File: config.mk
export PLATFORM = ihp-sg13g2
export DESIGN_NAME = uart_rx_cfg
export DESIGN_NICKNAME = d
export VERILOG_FILES = /design/src/rtl/uart_pkg.sv /design/src/rtl/uart_baud_tick.sv /design/src/rtl/uart_rx_cfg.sv
export SDC_FILE = /design/constraint.sdc
export NUM_CORES = 1
export LEC_CHECK = 0
export ABC_AREA = 1
export CAP_MARGIN = 30
export CORE_MARGIN = 24
export CORE_UTILIZATION = 33
export DETAILED_ROUTE_END_ITERATION = 16
export DONT_BUFFER_PORTS = 1
export SLEW_MARGIN = 20
export SYNTH_ARGS = -nofsm -noshare
export SYNTH_HDL_FRONTEND = slang
export SYNTH_HIERARCHICAL = 1
export SYNTH_SLANG_ARGS = --single-unit
File: constraint.sdc
create_clock -name clk -period 1.4 [get_ports clk]
set_input_delay 0.42 -clock clk [delete_from_list [all_inputs] [get_ports clk]]
set_output_delay 0.42 -clock clk [all_outputs]
set_load 0.005 [all_outputs]
File: src/rtl/uart_pkg.sv
// Shared UART definitions: parity modes, receiver states and the
// rounded baud divider used by both the receiver and the transmitter.
package uart_pkg;

   localparam int C_PAR_NONE = 0;
   localparam int C_PAR_ODD  = 1;
   localparam int C_PAR_EVEN = 2;

   typedef enum logic [2:0] {
      S_IDLE,
      S_START,
      S_DATA,
      S_PARITY,
      S_STOP,
      S_DONE,
      S_WAIT_HIGH
   } state_t;

   function automatic int f_baud_div(input int freq, input int baud);
      return (freq + baud / 2) / baud;
   endfunction

endpackage

File: src/rtl/uart_baud_tick.sv
// Loadable down-counter: after a load of L it emits a one-cycle tick
// L cycles later, then idles at zero until the next load.
module uart_baud_tick #(
   parameter int G_DIV = 104
) (
   input  logic                         clk,
   input  logic                         rst,
   input  logic                         load,
   input  logic [$clog2(G_DIV+1)-1:0]   load_val,
   output logic                         tick
);

   localparam int C_W = $clog2(G_DIV + 1);

   logic [C_W-1:0] cnt_q;

   always_ff @(posedge clk) begin
      if (rst) begin
         cnt_q <= '0;
      end else if (load) begin
         cnt_q <= load_val;
      end else if (cnt_q != '0) begin
         cnt_q <= cnt_q - C_W'(1);
      end
   end

   assign tick = (cnt_q == C_W'(1));

endmodule

File: src/rtl/uart_rx_cfg.sv
// Configurable UART receiver with parity, framing and break detection;
// keeps the receiving/dat_ready/dat_o contract of the fixed 8N1 uart_rx.
module uart_rx_cfg
   import uart_pkg::*;
#(
   parameter int G_FREQ_CLK  = 12_000_000,
   parameter int G_BAUD      = 115200,
   parameter int G_DATA_BITS = 8,
   parameter int G_PARITY    = 0,
   parameter int G_STOP_BITS = 1
) (
   input  logic                   clk,
   input  logic                   rst,
   input  logic                   uart_rx,
   output logic                   receiving,
   output logic                   dat_ready,
   output logic [G_DATA_BITS-1:0] dat_o,
   output logic                   parity_err,
   output logic                   frame_err,
   output logic                   break_det
);

   localparam int C_DIV  = f_baud_div(G_FREQ_CLK, G_BAUD);
   localparam int C_HALF = C_DIV / 2;
   localparam int C_CW   = $clog2(C_DIV + 1);

   localparam logic [C_CW-1:0] C_LD_DIV  = C_CW'(C_DIV);
   localparam logic [C_CW-1:0] C_LD_HALF = C_CW'(C_HALF);
   localparam logic [3:0] C_LAST_DATA = 4'(G_DATA_BITS - 1);
   localparam logic [3:0] C_LAST_STOP = 4'(G_STOP_BITS - 1);

   logic rx_meta;
   logic rx_s;

   state_t state_q;
   state_t state_d;

   logic            tick;
   logic            load;
   logic [C_CW-1:0] load_val;

   logic                   cnt_clr;
   logic                   cnt_inc;
   logic                   shift_en;
   logic                   par_en;
   logic                   stop_en;
   logic                   commit;
   logic [3:0]             bit_cnt_q;
   logic [G_DATA_BITS-1:0] shift_q;
   logic                   par_q;
   logic                   stop_err_q;

   logic frame_now;
   logic par_xor;
   logic par_now;

   logic [G_DATA_BITS-1:0] dat_q;
   logic                   perr_q;
   logic                   ferr_q;
   logic                   brk_q;

   uart_baud_tick #(
      .G_DIV (C_DIV)
   ) u_tick (
      .clk      (clk),
      .rst      (rst),
      .load     (load),
      .load_val (load_val),
      .tick     (tick)
   );

   // Idle-high reset value keeps a reset release from looking like a start bit
   always_ff @(posedge clk) begin
      if (rst) begin
         rx_meta <= 1'b1;
         rx_s    <= 1'b1;
      end else begin
         rx_meta <= uart_rx;
         rx_s    <= rx_meta;
      end
   end

   always_ff @(posedge clk) begin
      if (rst) begin
         state_q <= S_IDLE;
      end else begin
         state_q <= state_d;
      end
   end

   always_comb begin
      state_d  = state_q;
      load     = 1'b0;
      load_val = C_LD_DIV;
      cnt_clr  = 1'b0;
      cnt_inc  = 1'b0;
      shift_en = 1'b0;
      par_en   = 1'b0;
      stop_en  = 1'b0;
      commit   = 1'b0;
      unique case (state_q)
         S_IDLE: begin
            if (!rx_s) begin
               state_d  = S_START;
               load     = 1'b1;
               load_val = C_LD_HALF;
            end
         end
         S_START: begin
            if (tick) begin
               if (rx_s) begin
                  state_d = S_IDLE;
               end else begin
                  state_d = S_DATA;
                  load    = 1'b1;
                  cnt_clr = 1'b1;
               end
            end
         end
         S_DATA: begin
            if (tick) begin
               shift_en = 1'b1;
               load     = 1'b1;
               cnt_inc  = 1'b1;
               if (bit_cnt_q == C_LAST_DATA) begin
                  cnt_clr = 1'b1;
                  state_d = (G_PARITY != C_PAR_NONE) ? S_PARITY : S_STOP;
               end
            end
         end
         S_PARITY: begin
            if (tick) begin
               par_en  = 1'b1;
               load    = 1'b1;
               state_d = S_STOP;
            end
         end
         S_STOP: begin
            if (tick) begin
               stop_en = 1'b1;
               if (bit_cnt_q == C_LAST_STOP) begin
                  commit  = 1'b1;
                  state_d = S_DONE;
               end else begin
                  load    = 1'b1;
                  cnt_inc = 1'b1;
               end
            end
         end
         S_DONE: begin
            state_d = ferr_q ? S_WAIT_HIGH : S_IDLE;
         end
         S_WAIT_HIGH: begin
            if (rx_s) begin
               state_d = S_IDLE;
            end
         end
         default: begin
            state_d = S_IDLE;
         end
      endcase
   end

   always_ff @(posedge clk) begin
      if (rst) begin
         bit_cnt_q  <= '0;
         shift_q    <= '0;
         par_q      <= 1'b0;
         stop_err_q <= 1'b0;
      end else begin
         if (cnt_clr) begin
            bit_cnt_q  <= '0;
            stop_err_q <= 1'b0;
         end else if (cnt_inc) begin
            bit_cnt_q <= bit_cnt_q + 4'd1;
         end
         if (shift_en) begin
            shift_q <= {rx_s, shift_q[G_DATA_BITS-1:1]};
         end
         if (par_en) begin
            par_q <= rx_s;
         end
         if (stop_en && !rx_s) begin
            stop_err_q <= 1'b1;
         end
      end
   end

   // Final stop sample is folded in directly so all flags land with dat_o
   assign frame_now = stop_err_q | ~rx_s;
   assign par_xor   = ^{shift_q, par_q};
   assign par_now   = (G_PARITY == C_PAR_ODD)  ? ~par_xor :
                      (G_PARITY == C_PAR_EVEN) ?  par_xor : 1'b0;

   always_ff @(posedge clk) begin
      if (rst) begin
         dat_q  <= '0;
         perr_q <= 1'b0;
         ferr_q <= 1'b0;
         brk_q  <= 1'b0;
      end else if (commit) begin
         dat_q  <= shift_q;
         perr_q <= par_now;
         ferr_q <= frame_now;
         brk_q  <= frame_now & ~|shift_q;
      end
   end

   assign receiving  = (state_q == S_START) || (state_q == S_DATA) ||
                       (state_q == S_PARITY) || (state_q == S_STOP);
   assign dat_ready  = (state_q == S_DONE);
   assign dat_o      = dat_q;
   assign parity_err = perr_q;
   assign frame_err  = ferr_q;
   assign break_det  = brk_q;

endmodule

== Word-level counts from Yosys, hierarchy flattened ==
Index checks and enable logic that the tools add are counted.
Word-level totals
  output and inout bits: 13
  logic and storage cells: 78
  input bits: 3
  bits in registers: 35
Cells by class
  bitwise gates (word level): 3
  multiplexer cells: 32
  add/sub/neg operators: 2
  reduce and logical (&&, ||, !) cells: 15
  equal/unequal tests: 16
Operators by type and width (number)
  7-bit 2-to-1 mux: 4
  3-bit 2-to-1 mux: 9
  3-bit one-hot mux with 7 select lines: 1
  2-bit != test (second input constant): 8
  1-bit 2-to-1 mux: 14
  3-bit == test (second input constant): 3
  8-bit AND reduction: 1
  8-bit OR reduction: 1
  7-bit by 1-bit == test with 1-bit output (second input constant): 1
  7-bit nonzero test: 1
  7-bit by 1-bit subtractor with 7-bit output (second input constant): 1
  3-bit by 2-bit == test with 1-bit output (second input constant): 2
  4-bit by 1-bit adder with 4-bit output (second input constant): 1
  4-bit by 3-bit == test with 1-bit output (second input constant): 1
  4-bit zero test: 1
  1-bit one-hot mux with 2 select lines: 2
  1-bit one-hot mux with 4 select lines: 1
  2-bit nonzero test: 2
  2-bit OR reduction: 2
  3-bit by 1-bit == test with 1-bit output (second input constant): 1
  3-bit zero test: 1
  1-bit logical OR: 3
  1-bit zero test: 2
  2-bit 2-to-1 mux: 1
  4 further kinds: 4

== Logic depth before layout (Yosys ltp) ==
Gate-level depths: netlist of the first run.
  word-level depth: 6
  depth in mapped cells: 12
  mapped depth without buffers: 11

== Modules after synthesis ==
Netlist of the first run, hierarchy kept.
By module, submodules not included
  uart_rx_cfg: seq. area each 1371.7 um^2, times used 1, cells an instance 177, area each 2623.6 um^2
  uart_baud_tick: seq. area each 342.9 um^2, times used 1, cells an instance 56, area each 751.2 um^2

== Worst setup path before layout of the first run ==
Ideal clock, no wire load.
  path type: register -> register
  start point: register u_tick.cnt_q[2]
  end point: register u_tick.cnt_q[4]
  cell stages (with the launch flop): 13
  setup time: 121 ps
  period minus slack after synthesis: 1342 ps
  setup slack: 58 ps
  buffers on the path: 1
  required time: 1279 ps
  arrival time: 1221 ps
  path through: dfrbpq_1 -> nor2_2 -> nand2_1 -> nor4_1 -> inv_1 -> nor2_2 -> nand2_1 -> nand4_1 -> buf_1 -> inv_1 -> nand3_1 -> o21ai_1 -> nor2_1
On the way
  cells in the longest elaborated chain, start to end: 4
  elaborated cells on any way between the ends: 10
  classes of those cells: 1 x add/sub; 1 x eq/ne; 6 x mux; 2 x reduce/logical
RTL lines
  start: declaration: line uart_baud_tick.sv:15  | logic [C_W-1:0] cnt_q;
  start signal: assignment: line uart_baud_tick.sv:21  | cnt_q <= load_val;
  start signal: assignment: line uart_baud_tick.sv:23  | cnt_q <= cnt_q - C_W'(1);
  7-bit by 1-bit == test with 1-bit output *: line uart_baud_tick.sv:27  | assign tick = (cnt_q == C_W'(1));
  via tick: line uart_rx_cfg.sv:38  | logic tick;
  1-bit 2-to-1 mux (on tied branches)
  1-bit one-hot mux with 4 select lines *: line uart_rx_cfg.sv:101  | unique case (state_q)
  via load: line uart_rx_cfg.sv:39  | logic load;
  7-bit 2-to-1 mux or 2-bit nonzero test (tied branches)
The timed path passes the listed nets; every way through them passes the cells marked *. The select of a mux whose other input is x is not followed.
A chain may end at the register's enable or synchronous reset.

== Final worst setup path of the first run ==
  start point: register u_tick.cnt_q[3]
  end point: register bit_cnt_q[3]
On the way
  cells in the longest elaborated chain, start to end: 4
  elaborated cells on any way between the ends: 8
  classes of those cells: 1 x eq/ne; 6 x mux; 1 x reduce/logical
RTL lines
  7-bit by 1-bit == test with 1-bit output *: line uart_baud_tick.sv:27
  via tick: line uart_rx_cfg.sv:38
  1-bit 2-to-1 mux (on tied branches): line uart_rx_cfg.sv:121, uart_rx_cfg.sv:110
  1-bit one-hot mux with 2 select lines: line uart_rx_cfg.sv:101
  2-bit OR reduction (no line)
  end signal: assignment: line uart_rx_cfg.sv:175  | bit_cnt_q <= bit_cnt_q + 4'd1;
  end: declaration: line uart_rx_cfg.sv:48  | logic [3:0] bit_cnt_q;
The timed path passes the listed nets; every way through them passes the cells marked *.

==> impl_metrics.json, run 1 <==
{
  "status": "completed",
  "hold_viol": 0,
  "slowest_stage": "dfrbpq_1",
  "syn_to_final_growth_pct": 20.4,
  "synth-compound-area-share": 0.132,
  "numPortBuffers": 0,
  "rows": 26,
  "grt_pass1_wl_um": 8580,
  "cellPowerDensity_nw_per_um2": 768,
  "synth.avg_cell_area_um2": 14.5,
  "timing.fmax_mhz": 731,
  "synthTopCellsByArea": "dfrbpq_1 (51%), a21oi_1 (7.3%), nand2_1 (7.1%)",
  "route.metal4.wl_um": 138,
  "crit_fanout": 6,
  "synth_top_cell_area_share": 0.508,
  "worstSkewPairLatency_ns": 0.22,
  "drv_cap": 0,
  "hold_class": "primary input to flop",
  "synth-seq-cells": 35,
  "clock-sinks": 35,
  "antenna_left": 0,
  "yosys.area.top_type": "dfrbpq_1",
  "die_h_um": 149,
  "synth_simple_gate_area_share": 0.253,
  "netlist_area_um2": 3370,
  "worstPathCellList": "nor2_2 -> nand2_2 -> nor4_2 -> buf_1 -> nand3_1 -> nor2_2 -> nand2_1 -> nand3_1 -> buf_8 -> a21oi_2",
  "cts_buffers": 9,
  "clk_pin_slew_ns": 0.04,
  "initial_core_util": 0.341,
  "critPathRequiredTime_ns": 1.51,
  "fillerInstances": 631,
  "setup_violations": 0,
  "io_pins": 16,
  "grt_use_total": 0.0346,
  "dr.pass1.iters": 4,
  "drv_fanout": 0,
  "nNetsFinal": 307,
  "fin_crit_sh": 0.977,
  "cts_tree": "done",
  "nWellTaps": 0,
  "worst_pin_slew_ns": 0.223,
  "grt_pass1_vias": 1495,
  "antenna_found_initial": 0,
  "grt_max_degree": 9,
  "wl_per_cell_um": 18.0,
  "drt_wl_total_um": 5530,
  "dpl.hpwl_um": 3930,
  "wl_metal3_um": 2300,
  "drtIter0Drc": 85,
  "yosys_warnings": 4,
  "gr-total-overflow": 0,
  "p_leak_uw": 0.379,
  "finalNonFillerCells": 307,
  "slew_viol_final": 0,
  "yosys.cell_types.count": 26,
  "wl_metal2_um": 3100,
  "cp_slowest_stage_delay_ns": 0.19,
  "dp_cells": 275,
  "h-tree-depth": 3,
  "antenna_cells": 0,
  "period_minus_slack_ns": 1.37,
  "root_buffer": "buf_4",
  "fin_skew_ns": 0.00271,
  "muxShareOfSynthArea": 0,
  "synthCells": 233,
  "drive_gt1_frac": 0.156,
  "gp_congestion": 0.494,
  "ir_drop_uv": 6630,
  "vias": 1596,
  "arrival_ns": 1.47,
  "synth_xor_area_frac": 0.0129,
  "rsz0062_at_grt": "true",
  "cp-start-kind": "flop",
  "clockBufferDepth": 2,
  "dieArea_um2": 22200,
  "critPathCaptureType": "flop",
  "final_cell_mix": "inv_1 (36), tiehi (36), dfrbpq_1 (33), nand2_1 (32), buf_1 (26)",
  "critical_path_class": "flop to flop",
  "maxSlewHeadroom": 0.911,
  "core_um2": 9910,
  "avgViaCountPerCell": 5.20,
  "drc": 0,
  "synth-seq-area-share": 0.508,
  "cts_hold_buf": 0,
  "die_w_um": 149,
  "synth_comb_area_leader": "simple AND/OR/NAND/NOR gates",
  "final_util": 0.410
}
==> path summary, 6_finish.rpt <==
path / from / slack (ns) / cells past startpoint / end
worst max register to register: u_tick/cnt_q[3] / 0.03 / 10 / bit_cnt_q[3]
worst min-delay path: rst / 0.25 / 1 / u_tick/cnt_q[1]
worst min register to register: rx_meta / 0.27 / 1 / rx_s
worst max-delay path: u_tick/cnt_q[3] / 0.03 / 10 / bit_cnt_q[3]
==> registers in the layout (all words and copies together) (netlist names) <==
| name | count |
|---|---|
| dat_o | 8 |
| shift_q | 8 |
| u_tick/cnt_q | 7 |
| bit_cnt_q | 4 |
| state_q | 3 |
| break_det | 1 |
| frame_err | 1 |
| rx_meta | 1 |
| rx_s | 1 |
| stop_err_q | 1 |
==> where the power goes <==
part | switching [µW] | internal (µW)
registers | 87.1 | 1580
logic | 579 | 396
clock network | 236 | 246
==> layout make-up <==
class	instances	area, µm²	area share
tie	39	283	0.0696
clock inverter	5	27.2	0.00670
inverter	35	205	0.0504
timing repair buffer	32	278	0.0683
clock buffer	9	131	0.0321
sequential	35	1720	0.423
multi-input combinational	152	1420	0.350
==> per-layer routing <==
metal   track usage  up-vias  part of all wire
Metal1            -      881                 -
Metal2       0.0888      687              0.56
Metal3       0.0534       28              0.42
Metal4            0        0             0.025
Metal5            0        -                 0
==> cells by family (layout without fill, tap and decap cells) <==
logic type	after synthesis	count (layout)
compound gates	49	49
xor+xnor	3	3
buf+inv	43	81
flops	35	35
other cells	3	39
simple gates	100	100
==> synth_stat cells (all sizes together) <==
cell type / instances
nand2: 35
nor2b: 3
o21ai: 22
nand4: 3
inv: 35
nand2b: 6
tiehi: 2
nor4: 1
nor3: 9
and2: 2
a21oi: 27
nand3: 13
nor2: 28
tielo: 1
buf: 8
dfrbpq: 35
xnor2: 3
==> critical path: cells and delay by family, from the launching register on <==
kind                   cells  cell delay [ns]
and+or+nand+nor            7             0.81
buffers and inverters      2             0.23
AOI/OAI and AO/OA          1             0.03
DFF                        1             0.19
==> what timing repair did <==
| action | CTS | global route |
|---|---|---|
| gates resized for setup | 1 | 26 |
| setup endpoints to repair | 16 | 28 |
| endpoints found under the hold margin | 0 | 0 |
| pin swaps | 1 | 14 |
| setup buffers | 3 | 15 |
| gates cloned | 0 | 0 |
==> per-stage QoR <==
step | power [µW] | cell area [µm²] | hold WS (ns) | setup TNS, ns | setup WS (ns)
floorplan | 2320 | 3640 | 0.253 | 0 | 0.0576
global placement | 2450 | 3640 | 0.255 | -0.201 | -0.0759
detailed placement | 2470 | 3640 | 0.257 | -0.214 | -0.0589
CTS | 2980 | 3830 | 0.239 | 0 | 0.0596
global route | 3340 | 4060 | 0.225 | -1.26 | -0.0933
finish | 3120 | 4060 | 0.249 | 0 | 0.0319
Note: power is estimated with default switching activity, not from simulation.
==> inputs of run 2 (changes only) <==
Settings changed: CTS_BUF_LIST set to sg13g2_buf_8.
==> run 2 against run 1 <==
Clock-buffer cell count stayed put. Fmax is 0.96% lower. Clock skew hardly changed. Hold slack better by 0.014 ns. Critical path depth stayed put. Register-to-register slack hardly changed. Core utilization is 0.77 points higher. Non-clock buffer count is 4 higher. First-iteration DRC count is 19% higher. Wire length is 1.1% higher. Global-route usage is 0.059 points higher. Critical endpoint is now shift_q[5]. Highest routed layer unchanged.
==> impl_metrics.json, run 2 (same netlist as run 1, synthesis figures left out) <==
{
  "final_cell_mix": "inv_1 (36), tiehi (36), dfrbpq_1 (34), nand2_1 (32), buf_1 (28)",
  "p_leak_uw": 0.379,
  "core_um2": 9910,
  "h-tree-depth": 3,
  "fillerInstances": 622,
  "avgViaCountPerCell": 5.18,
  "drc": 0,
  "rr_worst_depth": 10,
  "nNetsFinal": 311,
  "timing.fmax_mhz": 724,
  "multi_input_area_um2": 1410,
  "arrival_ns": 1.42,
  "initial_core_util": 0.341,
  "antenna_left": 0,
  "critical_path_class": "flop to flop",
  "hold_depth": 1,
  "antenna_cells": 0,
  "critPathRequiredTime_ns": 1.44,
  "gp_congestion": 0.494,
  "dr.pass1.iters": 4,
  "setup_violations": 0,
  "final_util": 0.418,
  "dpl.hpwl_um": 3930,
  "cts_tree": "done",
  "cp-start-kind": "flop",
  "timing.setup.tns_ns": 0,
  "post-place-ws_ns": -0.0589,
  "fin_crit_sh": 0.987,
  "die_w_um": 149,
  "maxSlewHeadroom": 0.885,
  "status": "completed",
  "antenna_found_initial": 0,
  "grt_use_total": 0.0352,
  "grt_pass1_wl_um": 8720,
  "syn_to_final_growth_pct": 22.7,
  "root_buffer": "buf_8",
  "crit_fanout": 8,
  "ir_drop_uv": 6910,
  "io_pins": 16,
  "fin_skew_ns": 0.00305,
  "critPathCaptureType": "flop",
  "wl_per_cell_um": 18.0,
  "dieArea_um2": 22200,
  "die_h_um": 149,
  "clock-sinks": 35,
  "drt_wl_total_um": 5590,
  "grt_pass1_vias": 1499,
  "hold_viol": 0,
  "clk_pin_slew_ns": 0.03,
  "cts_buffers": 9,
  "period_minus_slack_ns": 1.38,
  "finalPower_uw": 3400,
  "numPortBuffers": 0,
  "drive_gt1_frac": 0.148,
  "nWellTaps": 0,
  "drtIter0Drc": 101,
  "seq_area_um2": 1720,
  "gr-total-overflow": 0,
  "vias": 1610,
  "timing.final.ws_setup_ns": 0.0186,
  "cellPowerDensity_nw_per_um2": 820,
  "clockBufferDepth": 2,
  "hold_class": "flop to flop",
  "rows": 26,
  "worstSkewPairLatency_ns": 0.17,
  "hold_ws_ns": 0.263,
  "grt_max_degree": 9,
  "rsz0062_at_grt": "true",
  "worst_pin_slew_ns": 0.287,
  "drv_fanout": 0,
  "drv_cap": 0,
  "slew_viol_final": 0
}
-- run 2: changes by cell type in the layout (fill, tap and decap cells not counted), moves of 2 or more --
cell    before  now
buf_1       26   28
buf_8        2   10
buf_2        3    7
buf_4       10    0
nor2_1      16   18
nor2_2      12   10
-- run 2: power by group --
group	switching (µW)	internal, µW
Combinational	584	384
Sequential	87.5	1580
Clock	279	482
Total	950	2450
-- run 2: final timing paths --
| path | from | endpoint | slack, ns |
|---|---|---|---|
| worst max-delay path | u_tick/cnt_q[3] | shift_q[5] | 0.02 |
| worst min-delay path | rx_meta | rx_s | 0.26 |
| worst max register to register | u_tick/cnt_q[3] | shift_q[5] | 0.02 |
| worst min register to register | rx_meta | rx_s | 0.26 |
-- run 2: final cells by class --
cell class	instances	share of cell area
Sequential cell	35	0.415
Timing Repair Buffer	36	0.0701
Inverter	35	0.0486
Tie cell	39	0.0684
Clock inverter	5	0.00657
Clock buffer	9	0.0513
Multi-Input combinational cell	152	0.340
-- run 2: timing repair --
item,4_1_cts,5_1_grt
gates resized for setup,1,22
pin swaps,1,14
hold buffers,0,0
setup endpoints to repair,15,28
setup buffers,3,19
-- run 2: critical path: stages (launching register included) --
cell	delay, ns
dfrbpq_1	0.18
nor2_2	0.12
nand2_2	0.07
nor4_2	0.17
buf_1	0.12
nand3_1	0.12
nor2_2	0.10
buf_2	0.12
buf_8	0.09
o21ai_1	0.07
a21oi_1	0.09
-- run 2: per-stage QoR --
step / instance area, µm² / instances
3_5_place_dp: 3640 / 275
6_report: 4140 / 311
3_3_place_gp: 3640 / 275
5_1_grt: 4140 / 311
4_1_cts: 3910 / 292
2_1_floorplan: 3640 / 269
-- run 2: layer usage --
metal   track usage  vias to the layer above  routed length (µm)
Metal1            -                      888                   -
Metal2       0.0882                      690                3100
Metal3       0.0560                       32                2290
Metal4            0                        0                 204
Metal5            0                        -                   0
==> inputs of run 3 (changes only) <==
Settings changed: CORE_UTILIZATION 33 to 65, GPL_ROUTABILITY_DRIVEN set to 0, PLACE_DENSITY set to 0.85.
Clock period 1.4 ns to 1.8 ns, I/O delays scaled along.
==> run 3 against run 2 <==
Power decreased by 26%. Die area decreased by 35%. Core utilization increased by 37 points. Sequential share of layout area increased by 3.0 points. Fmax decreased by 7.8%. Sequential power decreased by 22%. Critical path type unchanged. Critical endpoint is now u_tick/cnt_q[2]. Largest power group unchanged.
==> impl_metrics.json, run 3 (same netlist as run 1, synthesis figures left out) <==
{
  "status": "completed",
  "critPathCaptureType": "flop",
  "numPortBuffers": 0,
  "timing.fmax_mhz": 667,
  "cts_buffers": 9,
  "avgViaCountPerCell": 5.27,
  "rr_worst_depth": 11,
  "worst_pin_slew_ns": 0.204,
  "drv_fanout": 0,
  "clockBufferDepth": 2,
  "rsz0062_at_grt": "false",
  "wl_metal2_um": 2860,
  "switching_share": 0.270,
  "crit_fanout": 8,
  "drive_gt1_frac": 0.0807,
  "io_pins": 16,
  "finalNonFillerCells": 285,
  "reg2reg_slack_ns": 0.30,
  "postPlaceCellArea_um2": 3610,
  "maxSlewHeadroom": 0.919,
  "drv_cap": 0,
  "p_switching_uw": 677,
  "h-tree-depth": 3,
  "slew_viol_final": 0,
  "timing.rr.start": "u_tick/cnt_q[4]",
  "nNetsFinal": 285,
  "cellPowerDensity_nw_per_um2": 649,
  "hold_depth": 1,
  "die_w_um": 120,
  "antenna_cells": 0,
  "hold_class": "flop to flop",
  "cp-start-kind": "flop",
  "core_um2": 4900,
  "initial_core_util": 0.689,
  "grt_pass1_wl_um": 8370,
  "setup_violations": 0,
  "grt_pass1_vias": 1467,
  "gr-total-overflow": 0,
  "final_cell_mix": "inv_1 (38), tiehi (36), dfrbpq_1 (35), nand2_1 (33), a21oi_1 (27)",
  "rows": 18,
  "timing.setup.tns_ns": 0,
  "nWellTaps": 0,
  "die_h_um": 120,
  "critical_path_class": "flop to flop",
  "wl_per_cell_um": 17.5,
  "drtIter0Drc": 92,
  "fin_crit_sh": 0.833,
  "dr.pass1.iters": 4,
  "worstHoldStart": "rx_meta",
  "ir_drop_uv": 9950,
  "p_leak_uw": 0.0861,
  "period_minus_slack_ns": 1.50,
  "clock-sinks": 35,
  "dieArea_um2": 14400,
  "timing.final.ws_setup_ns": 0.301,
  "fin_skew_ns": 0.00214,
  "min_to": "rx_s",
  "cts_tree": "done",
  "clockPowerShare": 0.234,
  "final_util": 0.788,
  "critPathRequiredTime_ns": 1.84,
  "seqPwrFrac": 0.518,
  "route.metal4.wl_um": 70,
  "wl_metal3_um": 2060,
  "grt_use_total": 0.0516,
  "grt_max_degree": 9,
  "syn_to_final_growth_pct": 14.4,
  "drt_wl_total_um": 4990,
  "root_buffer": "buf_8",
  "p_int_uw": 1830,
  "hold_viol": 0,
  "combPwrFrac": 0.247,
  "drc": 0,
  "dpl.hpwl_um": 3750,
  "antenna_found_initial": 0,
  "dp_cells": 271,
  "clk_pin_slew_ns": 0.03,
  "vias": 1502,
  "timing.rr.end": "u_tick/cnt_q[2]",
  "antenna_left": 0,
  "worstSkewPairLatency_ns": 0.17,
  "post-place-ws_ns": 0.257,
  "arrival_ns": 1.54,
  "final_common_cell": "inv_1",
  "cts_hold_buf": 0,
  "stdcell_area_um2": 3860
}
[run 3: cell types whose count changed in the layout (fill, tap and decap cells not counted), moves of 2 or more]
| cell | before | now |
|---|---|---|
| buf_2 | 7 | 0 |
| inv_2 | 3 | 1 |
| a21oi_2 | 3 | 0 |
| buf_1 | 28 | 10 |
| a21oi_1 | 24 | 27 |
| nor3_2 | 5 | 3 |
| nor2_1 | 18 | 23 |
| nor2_2 | 10 | 5 |
| nor3_1 | 4 | 6 |
| inv_1 | 36 | 38 |
[run 3: routing by layer]
layer	GRT usage	share of wire	up-vias
Metal1	-	-	837
Metal2	0.138	0.57	643
Metal3	0.0757	0.41	22
Metal4	0	0.014	0
Metal5	0	0	-
[run 3: through the flow]
stage | total power (µW) | hold slack [ns]
final | 2500 | 0.268
after global routing | 2650 | 0.268
after CTS | 2500 | 0.265
after detailed placement | 1910 | 0.259
after global placement | 1900 | 0.255
after floorplan | 1800 | 0.253
[run 3: final cells by class]
cell class              instances  area (µm²)
tie cells                      39         283
clock inverters                 5        27.2
multi-input cells             152        1350
clock buffers                   9         212
repair buffers                 10        72.6
flip-flops and latches         35        1710
inverters                      35         198
fillers                       215        1040
[run 3: critical path: stages, from the launching register on]
cell and delay, ns:
dfrbpq_1 0.18, nor2_1 0.12, nand2_1 0.11, nor4_2 0.17, inv_1 0.10, nor2_2 0.10
nand2_1 0.09, nand4_1 0.09, buf_1 0.17, nor3_2 0.07, nand2b_1 0.11, nor2_1 0.06
[run 3: repair_timing]
item / in CTS / in global routing
setup buffers: 0 / 0
resized for setup: 0 / 1
setup endpoints to repair: 0 / 2
[run 3: worst max path at each step]
stage,end,startpoint,slack [ns]
after CTS,u_tick/cnt_q[2],u_tick/cnt_q[4],0.24
after global routing,u_tick/cnt_q[2],u_tick/cnt_q[4],0.10
after global placement,u_tick/cnt_q[2],u_tick/cnt_q[2],0.36
after floorplan,u_tick/cnt_q[4],u_tick/cnt_q[2],0.46
final,u_tick/cnt_q[2],u_tick/cnt_q[4],0.30
after detailed placement,u_tick/cnt_q[2],u_tick/cnt_q[4],0.26
[run 3: power by group through the flow]
stage	Combinational (µW)	Sequential, µW	Clock, µW
after floorplan	518	1290	0
after global placement	596	1300	0
after detailed placement	602	1310	0
after CTS	607	1300	594
after global routing	716	1310	630
final	619	1300	587
